$ cat src/rtl/ifetch.sv
// Instruction fetch stage: owns the PC, issues credit-limited word requests, and buffers
// in-order responses with their PC for decode. Redirects flush everything still in flight.
module ifetch #(
  parameter logic [31:0] RESET_PC = 32'h0000_0000,
  parameter int          DEPTH    = 2
) (
  input  logic        clk,
  input  logic        rst,
  output logic        imem_req_valid,
  input  logic        imem_req_ready,
  output logic [31:0] imem_req_addr,
  input  logic        imem_rsp_valid,
  input  logic [31:0] imem_rsp_data,
  input  logic        redirect_valid,
  input  logic [31:0] redirect_pc,
  output logic        out_valid,
  input  logic        out_ready,
  output logic [31:0] out_insn,
  output logic [31:0] out_pc
);

  localparam int PW = (DEPTH > 1) ? $clog2(DEPTH) : 1;
  localparam int CW = $clog2(DEPTH + 1) + 1;
  localparam logic [CW-1:0] DEPTH_C = CW'(DEPTH);
  localparam logic [PW-1:0] LAST_PTR = PW'(DEPTH - 1);

  logic [31:0]   pc_reg;
  logic [CW-1:0] inflight_reg, drop_reg, count_reg;
  logic [PW-1:0] pq_head_reg, pq_tail_reg, buf_head_reg, buf_tail_reg;
  logic [31:0]   pq_mem [DEPTH];

  logic [DEPTH*32-1:0] buf_insn_flat, buf_pc_flat;

  logic req_fire, rsp_take, rsp_keep, pop;
  logic [31:0] head_insn, head_pc;

  function automatic logic [PW-1:0] ptr_inc(input logic [PW-1:0] p);
    if (p == LAST_PTR) return '0;
    return p + PW'(1);
  endfunction

  always_comb begin
    imem_req_valid = !rst && !redirect_valid && ((inflight_reg + count_reg) < DEPTH_C);
    imem_req_addr  = pc_reg;
    req_fire       = imem_req_valid && imem_req_ready;
    // A response with nothing outstanding is stale and must not disturb the PC queue.
    rsp_take       = !rst && imem_rsp_valid && (inflight_reg != '0);
    rsp_keep       = rsp_take && (drop_reg == '0) && !redirect_valid;
    out_valid      = !rst && (count_reg != '0);
    pop            = out_valid && out_ready;
    head_insn      = buf_insn_flat[int'(buf_head_reg)*32 +: 32];
    head_pc        = buf_pc_flat[int'(buf_head_reg)*32 +: 32];
    out_insn       = out_valid ? head_insn : 32'h0;
    out_pc         = out_valid ? head_pc : 32'h0;
  end

  always_ff @(posedge clk) begin
    if (req_fire) pq_mem[pq_tail_reg] <= pc_reg;
  end

  genvar gi;
  generate
    for (gi = 0; gi < DEPTH; gi++) begin : g_buf
      logic [31:0] insn_reg, pc_reg_e;
      always_ff @(posedge clk) begin
        if (rsp_keep && (buf_tail_reg == PW'(gi))) begin
          insn_reg <= imem_rsp_data;
          pc_reg_e <= pq_mem[pq_head_reg];
        end
      end
      assign buf_insn_flat[gi*32 +: 32] = insn_reg;
      assign buf_pc_flat[gi*32 +: 32]   = pc_reg_e;
    end
  endgenerate

  always_ff @(posedge clk) begin
    if (rst) begin
      pc_reg       <= RESET_PC;
      inflight_reg <= '0;
      drop_reg     <= '0;
      count_reg    <= '0;
      pq_head_reg  <= '0;
      pq_tail_reg  <= '0;
      buf_head_reg <= '0;
      buf_tail_reg <= '0;
    end else begin
      if (req_fire) begin
        pc_reg      <= pc_reg + 32'd4;
        pq_tail_reg <= ptr_inc(pq_tail_reg);
      end
      if (rsp_take) pq_head_reg <= ptr_inc(pq_head_reg);
      inflight_reg <= inflight_reg + CW'(req_fire) - CW'(rsp_take);

      if (redirect_valid) begin
        // Everything still outstanding after this cycle belongs to the old path.
        pc_reg       <= {redirect_pc[31:2], 2'b00};
        drop_reg     <= inflight_reg - CW'(rsp_take);
        count_reg    <= '0;
        buf_head_reg <= '0;
        buf_tail_reg <= '0;
      end else begin
        if (rsp_take && (drop_reg != '0)) drop_reg <= drop_reg - CW'(1);
        if (rsp_keep) buf_tail_reg <= ptr_inc(buf_tail_reg);
        if (pop) buf_head_reg <= ptr_inc(buf_head_reg);
        count_reg <= count_reg + CW'(rsp_keep) - CW'(pop);
      end
    end
  end

endmodule

$ cat config.mk
export PLATFORM = ihp-sg13g2
export DESIGN_NAME = ifetch
export DESIGN_NICKNAME = d
export VERILOG_FILES = /design/src/rtl/ifetch.sv
export SDC_FILE = /design/constraint.sdc
export NUM_CORES = 1
export LEC_CHECK = 0
export ABC_AREA = 1
export BUFFER_PORTS_ARGS = -buffer_cell sg13g2_buf_2
export CAP_MARGIN = 25
export CELL_PAD_IN_SITES_DETAIL_PLACEMENT = 2
export CELL_PAD_IN_SITES_GLOBAL_PLACEMENT = 2
export CORE_MARGIN = 18
export CORE_UTILIZATION = 25
export DETAILED_ROUTE_END_ITERATION = 8
export PLACE_DENSITY = 0.55
export SLEW_MARGIN = 10
export SYNTH_ARGS = -nofsm -noshare
export SYNTH_HDL_FRONTEND = slang
export SYNTH_SLANG_ARGS = --single-unit
export TNS_END_PERCENT = 10
$ cat constraint.sdc
create_clock -name clk -period 2.71 [get_ports clk]
set_input_delay 0.271 -clock clk [delete_from_list [all_inputs] [get_ports clk]]
set_output_delay 0.271 -clock clk [all_outputs]
set_load 0.01 [all_outputs]
$ cat ihp-sg13g2_excerpts/config.mk
# Some lines of ihp-sg13g2/config.mk
# A value set with ?= is a default, which the design's own settings replace.
export DONT_USE_CELLS += \
sg13g2_lgcp_1 \
sg13g2_sighold \
sg13g2_slgcp_1 \
sg13g2_dfrbp_2
export IO_PLACER_V ?= Metal2
export IO_PLACER_H ?= Metal3
export MIN_ROUTING_LAYER    ?= Metal2
export MAX_ROUTING_LAYER    ?= Metal5
$ cat ihp-sg13g2_excerpts/tech.lef
# Some lines of ihp-sg13g2/lef/sg13g2_tech.lef
LAYER Metal2
  TYPE ROUTING ;
  DIRECTION VERTICAL ;
  PITCH 0.48 ;
  WIDTH 0.20 ;
END Metal2
LAYER Metal3
  TYPE ROUTING ;
  DIRECTION HORIZONTAL ;
  PITCH 0.42 ;
  WIDTH 0.20 ;
END Metal3
LAYER Metal4
  TYPE ROUTING ;
  DIRECTION VERTICAL ;
  PITCH 0.48 ;
  WIDTH 0.20 ;
END Metal4
LAYER Metal5
  TYPE ROUTING ;
  DIRECTION HORIZONTAL ;
  PITCH 0.42 ;
  WIDTH 0.20 ;
END Metal5
# Some lines of ihp-sg13g2/lef/sg13g2_stdcell.lef
SITE CoreSite
  CLASS CORE ;
  SIZE 0.48 BY 3.78 ;
END CoreSite
$ cat ihp-sg13g2_excerpts/setRC.tcl
# Some lines of ihp-sg13g2/setRC.tcl
# kohm/um and pF/um, for estimates until the routed wires are extracted.
set_layer_rc -layer Metal2 -resistance 2.53519E-03 -capacitance 1.69121E-04
set_layer_rc -layer Metal3 -resistance 1.54329E-03 -capacitance 1.82832E-04
set_layer_rc -layer Metal4 -resistance 6.31424E-04 -capacitance 1.66454E-04
set_layer_rc -layer Metal5 -resistance 6.84051E-04 -capacitance 8.57431E-05
set_wire_rc -signal -resistance 2.07259E-03 -capacitance 1.73072E-04
set_wire_rc -clock -resistance 2.48603E-03 -capacitance 1.44812E-04
$ cat ihp-sg13g2_excerpts/cells.lib
/* An excerpt, not the whole library; the values are those that the flow read. Cells: for some kinds
   of gate, the type with the most instances after synthesis. It also covers part of the worst setup
   path after layout. Some of that path's arcs have their delay table, with only the index points
   near the path's slews and loads. Further tables are examples, with their first few index points
   only. Everything else is left out. */
/* ihp-sg13g2/lib/sg13g2_stdcell_typ_1p20V_25C.lib */
library (sg13g2_stdcell_typ_1p20V_25C) {
  delay_model : table_lookup;
  capacitive_load_unit (1,pf);
  leakage_power_unit : "1pW";
  time_unit : "1ns";
  voltage_unit : "1V";
  input_threshold_pct_fall : 50;
  input_threshold_pct_rise : 50;
  nom_temperature : 25;
  nom_voltage : 1.2;
  output_threshold_pct_fall : 50;
  output_threshold_pct_rise : 50;
  slew_lower_threshold_pct_fall : 20;
  slew_lower_threshold_pct_rise : 20;
  slew_upper_threshold_pct_fall : 80;
  slew_upper_threshold_pct_rise : 80;
  operating_conditions (sg13g2_stdcell_typ_1p20V_25C) {
    process : 1;
    temperature : 25;
    voltage : 1.2;
  }
  power_lut_template (POWER_7x7ds1) {
    variable_1 : input_transition_time;
    variable_2 : total_output_net_capacitance;
  }
  lu_table_template (TIMING_DELAY_7x7ds1) {
    variable_1 : input_net_transition;
    variable_2 : total_output_net_capacitance;
  }
  power_lut_template (passive_POWER_7x1ds1) {
    variable_1 : input_transition_time;
  }
  cell (sg13g2_a21oi_1) {
    area : 9.072;
    cell_leakage_power : 114.477;
    pin (Y) {
      direction : "output";
      function : "!((A1*A2)+B1)";
      timing () {
        related_pin : "A1";
        timing_sense : negative_unate;
        timing_type : combinational;
        cell_rise (TIMING_DELAY_7x7ds1) {
          index_1 ("0.0186, 0.0966");
          index_2 ("0.001, 0.0234");
          values ( \
            "0.0469102, 0.178703", \
            "0.0726478, 0.211162" \
          );
        }
      }
    }
    pin (A1) {
      direction : "input";
      capacitance : 0.00301392;
    }
    pin (A2) {
      direction : "input";
      capacitance : 0.00304949;
    }
    pin (B1) {
      direction : "input";
      capacitance : 0.00287829;
    }
  }
  cell (sg13g2_buf_2) {
    area : 9.072;
    pin (X) {
      direction : "output";
      function : "A";
      timing () {
        related_pin : "A";
        timing_sense : positive_unate;
        timing_type : combinational;
        cell_fall (TIMING_DELAY_7x7ds1) {
          index_1 ("0.0186, 0.0966, 0.174");
          index_2 ("0.001, 0.0468");
          values ( \
            "0.0610477, 0.122568", \
            "0.0973287, 0.160149", \
            "0.121182, 0.185907" \
          );
        }
      }
    }
    pin (A) {
      direction : "input";
      capacitance : 0.00261926;
    }
  }
  cell (sg13g2_dfrbpq_1) {
    area : 48.9888;
    cell_leakage_power : 510.516;
    pin (Q) {
      direction : "output";
      function : "IQ";
      timing () {
        related_pin : "CLK";
        timing_sense : non_unate;
        timing_type : rising_edge;
        cell_rise (TIMING_DELAY_7x7ds1) {
          index_1 ("0.0186, 0.0966");
          index_2 ("0.001, 0.0234");
          values ( \
            "0.156312, 0.221556", \
            "0.193883, 0.259702" \
          );
        }
      }
    }
    pin (CLK) {
      direction : "input";
      capacitance : 0.00276968;
      internal_power () {
        rise_power (passive_POWER_7x1ds1) {
          index_1 ("0.0186, 0.0966");
          values ( \
            "0.0110468, 0.0106605" \
          );
        }
      }
    }
    pin (D) {
      direction : "input";
      capacitance : 0.00141962;
    }
    pin (RESET_B) {
      direction : "input";
      capacitance : 0.00508666;
    }
    ff (IQ,IQN) {
      clear : "RESET_B'";
      clocked_on : "CLK";
      next_state : "D";
    }
  }
  cell (sg13g2_inv_1) {
    area : 5.4432;
    cell_leakage_power : 63.0032;
    pin (Y) {
      direction : "output";
      function : "!(A)";
    }
    pin (A) {
      direction : "input";
      capacitance : 0.00286745;
    }
  }
  cell (sg13g2_nand2_1) {
    area : 7.2576;
    cell_leakage_power : 81.2456;
    pin (Y) {
      direction : "output";
      function : "!(A*B)";
      internal_power () {
        related_pin : "B";
        rise_power (POWER_7x7ds1) {
          index_1 ("0.0186, 0.0966, 0.174");
          index_2 ("0.001, 0.0234, 0.039");
          values ( \
            "0.00191815, 0.00206323, 0.00203896", \
            "0.00176814, 0.00192937, 0.00193448", \
            "0.00188254, 0.00186873, 0.00190522" \
          );
        }
      }
    }
    pin (A) {
      direction : "input";
      capacitance : 0.00288593;
    }
    pin (B) {
      direction : "input";
      capacitance : 0.00297812;
    }
  }
  cell (sg13g2_nand2b_1) {
    area : 9.072;
    pin (Y) {
      direction : "output";
      function : "!(!A_N*B)";
      timing () {
        related_pin : "A_N";
        timing_sense : positive_unate;
        timing_type : combinational;
        cell_rise (TIMING_DELAY_7x7ds1) {
          index_1 ("0.0186, 0.0966, 0.174");
          index_2 ("0.001, 0.0234");
          values ( \
            "0.0520899, 0.117563", \
            "0.0854411, 0.151485", \
            "0.106475, 0.173123" \
          );
        }
      }
    }
    pin (A_N) {
      direction : "input";
      capacitance : 0.00224218;
    }
    pin (B) {
      direction : "input";
      capacitance : 0.00302537;
    }
  }
  cell (sg13g2_nand3_1) {
    area : 9.072;
    pin (Y) {
      direction : "output";
      function : "!(A*B*C)";
      timing () {
        related_pin : "A";
        timing_sense : negative_unate;
        timing_type : combinational;
        cell_fall (TIMING_DELAY_7x7ds1) {
          index_1 ("0.0186, 0.0966");
          index_2 ("0.001, 0.0234");
          values ( \
            "0.0439296, 0.180243", \
            "0.0694206, 0.217081" \
          );
        }
      }
    }
    pin (A) {
      direction : "input";
      capacitance : 0.00287977;
    }
    pin (B) {
      direction : "input";
      capacitance : 0.00300949;
    }
    pin (C) {
      direction : "input";
      capacitance : 0.00297917;
    }
  }
  cell (sg13g2_nor2_2) {
    area : 10.8864;
    pin (Y) {
      direction : "output";
      function : "!(A+B)";
      timing () {
        related_pin : "B";
        timing_sense : negative_unate;
        timing_type : combinational;
        cell_rise (TIMING_DELAY_7x7ds1) {
          index_1 ("0.0186, 0.0966, 0.174");
          index_2 ("0.001, 0.0234, 0.039");
          values ( \
            "0.0310609, 0.0993172, 0.144975", \
            "0.0515849, 0.133242, 0.179925", \
            "0.062146, 0.161613, 0.212425" \
          );
        }
      }
    }
    pin (A) {
      direction : "input";
      capacitance : 0.00580332;
    }
    pin (B) {
      direction : "input";
      capacitance : 0.00560432;
    }
  }
  cell (sg13g2_nor3_2) {
    area : 16.3296;
    pin (Y) {
      direction : "output";
      function : "!(A+B+C)";
      timing () {
        related_pin : "C";
        timing_sense : negative_unate;
        timing_type : combinational;
        cell_rise (TIMING_DELAY_7x7ds1) {
          index_1 ("0.0186, 0.0966, 0.174, 0.3294");
          index_2 ("0.001, 0.0468, 0.078");
          values ( \
            "0.0462979, 0.253526, 0.390759", \
            "0.0695274, 0.282839, 0.420789", \
            "0.0837911, 0.313448, 0.451341", \
            "0.103388, 0.372808, 0.514885" \
          );
        }
      }
    }
    pin (A) {
      direction : "input";
      capacitance : 0.00575969;
    }
    pin (B) {
      direction : "input";
      capacitance : 0.0057518;
    }
    pin (C) {
      direction : "input";
      capacitance : 0.00557185;
    }
  }
  cell (sg13g2_o21ai_1) {
    area : 9.072;
    cell_leakage_power : 126.64;
    pin (Y) {
      direction : "output";
      function : "!((A1+A2)*B1)";
    }
    pin (A1) {
      direction : "input";
      capacitance : 0.00337155;
    }
    pin (A2) {
      direction : "input";
      capacitance : 0.0033406;
    }
    pin (B1) {
      direction : "input";
      capacitance : 0.00320963;
    }
  }
}
* Word level (Yosys, flattened, before mapping)
Memory sizes are Yosys's and may differ from the RTL's. A register that Yosys moved wholly into a read port is not among the register bits. Cells that the tools add are included. Widths: inputs -> output; s select.
Storage, ports and cells: bits in registers 173, bits in latches 0, memory bits (writable) 64, ROM bits 0, output and inout bits 98, word-level logic and storage cells 83, memories 1
Operators by class: $add $sub $neg 12, multipliers 0, div/mod/pow operators 0, order comparisons 1, equality and inequality tests 0, shift-type cells 2, mux-type cells 32, bitwise operators 1, reductions and logical operators 21
Memory list:
- pq_mem | words 2, width 32, rd ports 1, clocked after memory_dff 1, wr ports 1, line 30 | logic [31:0] pq_mem [DEPTH];
Operators with widths (number):
- $mux 32 | 4
- $shiftx 64x7->32 | 2
- $add 32x3->32 const B | 1
- $mux 1 | 26
- $logic_and 1x1->1 | 12
- $reduce_bool 3->1 | 3
- $sub 3x1->3 | 3
- $add 3x1->3 | 2
- $mux 3 | 2
- $add 1x1->1 const B | 4
- $reduce_bool 2->1 | 2
- $add 3x3->3 | 1
- $logic_not 3->1 | 1
- $lt 3x2->1 const B | 1
- $sub 3x1->3 const B | 1
- $logic_not 1->1 | 2
- $reduce_or 2->1 | 1
- $not 1->1 | 1

* Depth between registers and ports, before layout
depth in word-level cells 9, depth in mapped cells 15, gate-level depth less buffers 15

* Worst setup path before layout
Ideal clock, no wire load.
kind reg2reg, from register pc_reg[3], in the netlist imem_req_addr[3], to register pc_reg[31], in the netlist imem_req_addr[31], setup time 0.124 ns, arrival time 2.221 ns, required time 2.586 ns, setup slack 0.364 ns, cell stages (with the launch flop) 15, buffers on the path 0, path through dfrbpq_1 -> nand3_1 -> nor3_2 -> nand4_1 -> nor3_2 -> nand4_1 -> nor3_2 -> nand4_1 -> nor3_2 -> nand4_1 -> nor3_2 -> nand3_1 -> nand2_1 -> nand3_1 -> a21oi_2
On the way: cells in the longest elaborated chain, start to end 3
RTL lines:
- start, declared | line 27 | logic [31:0] pc_reg;
- start signal, assigned | line 88 | pc_reg <= pc_reg + 32'd4;
- start signal, assigned | line 96 | pc_reg <= {redirect_pc[31:2], 2'b00};
- $add 32x3->32 | line 88
- $mux 32 | line 87 | if (req_fire) begin
- $mux 32 | line 94 | if (redirect_valid) begin
No other way between the ends. The select of a mux whose other input is x is not followed. A chain may end at the register's enable or synchronous reset.

* Worst setup path after layout
from register pc_reg[3], in the netlist imem_req_addr[3], to register pc_reg[30], in the netlist imem_req_addr[30]
Same word-level chain as after synthesis.

* Cells and area after synthesis, for the excerpt's cell types
Instances and area:
- nand2_1 | number 267, area 1937.8 um^2
- dfrbpq_1 | number 228, area 11169.4 um^2
- a21oi_1 | number 132, area 1197.5 um^2
- o21ai_1 | number 107, area 970.7 um^2
- inv_1 | number 92, area 500.8 um^2
- nand3_1 | number 25, area 226.8 um^2
- nand2b_1 | number 6, area 54.4 um^2
- nor3_2 | number 5, area 81.6 um^2
- nor2_2 | number 1, area 10.9 um^2
- other types (19) | number 295, area 3410.1 um^2
- all cells | number 1158, area 19560.1 um^2

* Cell delays on the worst setup path of the routed design
Loads are pin plus wire capacitance. Wire resistance can move a delay away from a plain table lookup.
Start of the path: kind reg2reg, launch clock arrival 0.2589 ns
Arcs:
- dfrbpq_1 | arc CLK -> Q, transitions rise -> rise, input wire delay 0.0000 ns, slew at the input 0.0254 ns, fanout 5, output load 0.0224 pF, cell delay 0.2216 ns, output arrival 0.4805 ns
- nand3_1 | arc B -> Y, transitions rise -> fall, input wire delay 0.0003 ns, slew at the input 0.0978 ns, fanout 2, output load 0.0120 pF, cell delay 0.1504 ns, output arrival 0.6312 ns
- nor3_2 | arc C -> Y, transitions fall -> rise, input wire delay 0.0002 ns, slew at the input 0.1262 ns, fanout 2, output load 0.0081 pF, cell delay 0.1089 ns, output arrival 0.7403 ns
- nand4_1 | arc A -> Y, transitions rise -> fall, input wire delay 0.0001 ns, slew at the input 0.0994 ns, fanout 1, output load 0.0044 pF, cell delay 0.1122 ns, output arrival 0.8526 ns
- buf_2 | arc A -> X, transitions fall -> fall, input wire delay 0.0000 ns, slew at the input 0.0945 ns, fanout 2, output load 0.0154 pF, cell delay 0.1160 ns, output arrival 0.9686 ns
- nor3_2 | arc C -> Y, transitions fall -> rise, input wire delay 0.0004 ns, slew at the input 0.0374 ns, fanout 4, output load 0.0199 pF, cell delay 0.1379 ns, output arrival 1.1069 ns
- nand4_1 | arc B -> Y, transitions rise -> fall, input wire delay 0.0004 ns, slew at the input 0.1575 ns, fanout 1, output load 0.0033 pF, cell delay 0.1316 ns, output arrival 1.2388 ns
- buf_2 | arc A -> X, transitions fall -> fall, input wire delay 0.0000 ns, slew at the input 0.0892 ns, fanout 2, output load 0.0141 pF, cell delay 0.1117 ns, output arrival 1.3505 ns
- nor3_2 | arc C -> Y, transitions fall -> rise, input wire delay 0.0002 ns, slew at the input 0.0354 ns, fanout 2, output load 0.0107 pF, cell delay 0.0954 ns, output arrival 1.4462 ns
- nand4_1 | arc C -> Y, transitions rise -> fall, input wire delay 0.0001 ns, slew at the input 0.1046 ns, fanout 3, output load 0.0131 pF, cell delay 0.2054 ns, output arrival 1.6518 ns
- nor3_2 | arc C -> Y, transitions fall -> rise, input wire delay 0.0001 ns, slew at the input 0.1804 ns, fanout 4, output load 0.0192 pF, cell delay 0.1765 ns, output arrival 1.8284 ns
- nand4_1 | arc C -> Y, transitions rise -> fall, input wire delay 0.0003 ns, slew at the input 0.1671 ns, fanout 2, output load 0.0103 pF, cell delay 0.1996 ns, output arrival 2.0282 ns
- buf_2 | arc A -> X, transitions fall -> fall, input wire delay 0.0001 ns, slew at the input 0.1511 ns, fanout 3, output load 0.0140 pF, cell delay 0.1323 ns, output arrival 2.1606 ns
- nor2_2 | arc B -> Y, transitions fall -> rise, input wire delay 0.0002 ns, slew at the input 0.0377 ns, fanout 2, output load 0.0104 pF, cell delay 0.0660 ns, output arrival 2.2268 ns
- nand2_2 | arc A -> Y, transitions rise -> fall, input wire delay 0.0000 ns, slew at the input 0.0650 ns, fanout 3, output load 0.0170 pF, cell delay 0.0794 ns, output arrival 2.3063 ns
- nor2b_2 | arc A -> Y, transitions fall -> rise, input wire delay 0.0002 ns, slew at the input 0.0668 ns, fanout 2, output load 0.0088 pF, cell delay 0.0683 ns, output arrival 2.3748 ns
- nand2b_1 | arc A_N -> Y, transitions rise -> rise, input wire delay 0.0000 ns, slew at the input 0.0604 ns, fanout 1, output load 0.0065 pF, cell delay 0.0861 ns, output arrival 2.4609 ns
- nand3_1 | arc A -> Y, transitions rise -> fall, input wire delay 0.0001 ns, slew at the input 0.0518 ns, fanout 1, output load 0.0035 pF, cell delay 0.0706 ns, output arrival 2.5316 ns
- a21oi_1 | arc A1 -> Y, transitions fall -> rise, input wire delay 0.0000 ns, slew at the input 0.0710 ns, fanout 1, output load 0.0020 pF, cell delay 0.0706 ns, output arrival 2.6022 ns
End of the path: arrival time 2.6022 ns, required time 2.8401 ns, setup slack 0.2379 ns

==> metrics.json <==
{
  "run_status": {"value": "finished clean"},
  "first_global_vias": {"value": 9972},
  "floorplan.initialDensity": {"value": 25.4, "unit": "%"},
  "grt_antenna_before_repair": {"value": 0},
  "globalRoutemetal4Util": {"value": 0, "unit": "%"},
  "num-fill-cells": {"value": 5375},
  "cp_delay_by_family_top": {"value": "simple AND/OR/NAND/NOR gates"},
  "mostFrequentLayoutCell": {"value": "nand2_1"},
  "power_leakage": {"value": 3330, "unit": "nW"},
  "timing.critical_path.slowest_cell_delay": {"value": 220, "unit": "ps"},
  "fanout_violations": {"value": 0},
  "worst_setup_hold_path_clk_slew": {"value": 30, "unit": "ps"},
  "yosysWarningCount": {"value": 1},
  "place_hpwl": {"value": 35900, "unit": "um"},
  "finalCriticalPeriod": {"value": 2470, "unit": "ps"},
  "global_route.usage.metal3": {"value": 10.9, "unit": "%"},
  "cts.repair.resized": {"value": 0},
  "core-area": {"value": 0.0771, "unit": "mm2"},
  "largest_register_ffs": {"value": 64},
  "num_io_pins": {"value": 168},
  "finalWeightedCongestion": {"value": 0.489},
  "post_drt_via_cell_ratio": {"value": 5.26},
  "starting_drt_drc_count": {"value": 230},
  "setup.worst_path.start_class": {"value": "register"},
  "post_synth_instance_area": {"value": 0.0196, "unit": "mm2"},
  "drtPass1Iterations": {"value": 4},
  "hold_path_class": {"value": "input pin to register"},
  "cell_area_power_density": {"value": 422, "unit": "mW/mm2"},
  "detailedPlace.worstSlack": {"value": 101, "unit": "ps"},
  "post_cts.repair.setup_buffers": {"value": 0},
  "critical_path_class": {"value": "register to register"},
  "worstMarginPinSlew": {"value": 403, "unit": "ps"},
  "worst_skew_pair.late_latency": {"value": 260, "unit": "ps"},
  "grtUsagemetal2": {"value": 13.3, "unit": "%"},
  "std_cell_rows": {"value": 73},
  "area_growth": {"value": 27.1, "unit": "%"},
  "slew_violations": {"value": 0},
  "max_cap_violations": {"value": 0},
  "drt-wirelength-per-cell": {"value": 28.1, "unit": "um"},
  "routed_wl": {"value": 45800, "unit": "um"},
  "drc": {"value": 0},
  "grt_max_degree": {"value": 9},
  "clock_tree.htree_level_count": {"value": 3},
  "final.hold.worst_slack": {"value": 210, "unit": "ps"},
  "timing.slew.headroom": {"value": 83.9, "unit": "%"},
  "cts.path.max_buffers": {"value": 3},
  "cts_buffers": {"value": 38},
  "diodes": {"value": 0},
  "horizontal_die_dimension": {"value": 316, "unit": "um"},
  "ys_ff_latch": {"value": 228},
  "synth_area_per_cell": {"value": 16.9, "unit": "um2"},
  "die_h": {"value": 316, "unit": "um"},
  "layout.cells.most_common_list": {"value": "nand2_1 (267), dfrbpq_1 (228), tiehi (228)"},
  "cts_root_buf": {"value": "buf_16"},
  "finalSetupViolCount": {"value": 0},
  "p_int": {"value": 8.47, "unit": "mW"},
  "fmaxAchievable": {"value": 405, "unit": "MHz"},
  "die_area": {"value": 0.0997, "unit": "mm2"},
  "drive_gt1_share": {"value": 13.7, "unit": "%"},
  "yosysUniqueCellTypes": {"value": 28},
  "power_switching_share": {"value": 19.2, "unit": "%"},
  "series_of_cell_instances_along_the_critical_path": {"value": "nand3_1 -> nor3_2 -> nand4_1 -> buf_2 -> nor3_2 -> nand4_1 -> buf_2 -> nor3_2 -> nand4_1 -> nor3_2 -> nand4_1 -> buf_2 -> nor2_2 -> nand2_2 -> nor2b_2 -> nand2b_1 -> nand3_1 -> a21oi_1"},
  "worstPathArrival": {"value": 2600, "unit": "ps"},
  "worst-endpoint-required": {"value": 2840, "unit": "ps"},
  "detailroute.via_count": {"value": 8573},
  "grt-busiest-layer": {"value": "Metal2"},
  "tritoncts": {"value": "built"},
  "timing.final.crit_share": {"value": 91.2, "unit": "%"},
  "globalRoute.totalOverflow": {"value": 0},
  "proportion_of_synthesized_chip_area_in_sequential_cells": {"value": 57.1, "unit": "%"},
  "sw_pwr": {"value": 2.01, "unit": "mW"},
  "fin_worst_skew": {"value": 6.49, "unit": "ps"},
  "grt_usage": {"value": 6.01, "unit": "%"},
  "final_nets": {"value": 1698},
  "slowest_stage": {"value": "dfrbpq_1"},
  "final_number_of_hold_violating_endpoints": {"value": 0},
  "power.combinational.fraction": {"value": 11.7, "unit": "%"},
  "endpoint_kind": {"value": "register"},
  "synth_ff_type": {"value": "dfrbpq_1"},
  "maximum_vdd_ir_drop": {"value": 0.00429, "unit": "V"},
  "cts_hold_buf": {"value": 0},
  "critical_path.n_buffers_inverters": {"value": 3},
  "nWellTaps": {"value": 0},
  "synthCells": {"value": 1158},
  "utilization": {"value": 32.3, "unit": "%"},
  "cp_max_fo": {"value": 5},
  "grt_first_pass_wirelength": {"value": 69500, "unit": "um"},
  "power.clock.fraction": {"value": 31.6, "unit": "%"},
  "antenna_violating_nets_post_route": {"value": 0},
  "numClockSinks": {"value": 228},
  "proportion_of_power_drawn_by_flip_flops_and_latches": {"value": 56.7, "unit": "%"},
  "final_critical_path_setup_slack": {"value": 238, "unit": "ps"},
  "port_buffers": {"value": 161}
}
worst paths after layout:
check / end / startpoint / cells after the start / slack [ps]
max reg2reg: imem_req_addr[30] / imem_req_addr[3] / 18 / 240
min: g_buf[1].insn_reg[4] / imem_rsp_data[4] / 3 / 210
max: imem_req_addr[30] / imem_req_addr[3] / 18 / 240
min reg2reg: g_buf[1].insn_reg[22] / g_buf[1].insn_reg[22] / 2 / 290
power by group through the flow:
stage	sequential, mW	clock, mW	combinational [mW]
finish	5.95	3.31	1.23
global route	6.02	3.52	1.42
CTS	5.96	3.38	1.26
detailed placement	6.00	0	1.25
global placement	5.98	0	1.23
floorplan	5.91	0	0.919
metrics by stage:
step                area, um2  total power, mW  cells  TNS (ps)
detailed placement      23000             7.25   1584         0
floorplan               21200             6.82   1388         0
CTS                     24800             10.6   1626         0
global placement        23000             7.21   1584         0
finish                  24900             10.5   1630         0
global route            24900             11.0   1630     -43.1
synthesized netlist by cell type (2+ instances only):
cell type | count | area, um2
nand4_1 | 5 | 54.4
nor2b_1 | 3 | 27.2
inv_1 | 92 | 501
nand3_1 | 25 | 227
a21oi_1 | 132 | 1200
xor2_1 | 2 | 29.0
dfrbpq_1 | 228 | 11200
nand2_1 | 267 | 1940
nor3_2 | 5 | 81.6
and2_1 | 4 | 36.3
xnor2_1 | 13 | 189
a22oi_1 | 26 | 282
nor3_1 | 11 | 99.8
o21ai_1 | 107 | 971
nand2b_1 | 6 | 54.4
nor2_1 | 54 | 392
mux2_1 | 90 | 1630
buf_1 | 78 | 566
metal layers:
metal,routed length [um],up-vias
Metal5,0,-
Metal4,35,0
Metal3,22900,12
Metal2,22900,3840
Metal1,-,4721
cell type report:
class,instances,area (um2),share of cell area (%)
multi-input combinational,756,7290,29.3
sequential,228,11200,44.9
inverter,93,508,2.04
clock inverter,1,10.9,0.0438
tie,232,1680,6.77
timing repair buffer,279,2350,9.45
clock buffer,41,1860,7.48
worst min-delay path, stage by stage:
cell,delay (ps)
buf_2,60
inv_1,50
o21ai_1,60
cell families (layout without fill, tap and decap cells):
logic type | count (synthesis) | after routing | synth area share [%]
simple gates | 384 | 384 | 15.1
compound gates | 267 | 267 | 12.7
flops | 228 | 228 | 57.1
buf+inv | 172 | 414 | 5.57
mux | 90 | 90 | 8.35
xor+xnor | 15 | 15 | 1.11
other cells | 2 | 232 | 0.0742
Power figures use the tool's default switching activity.
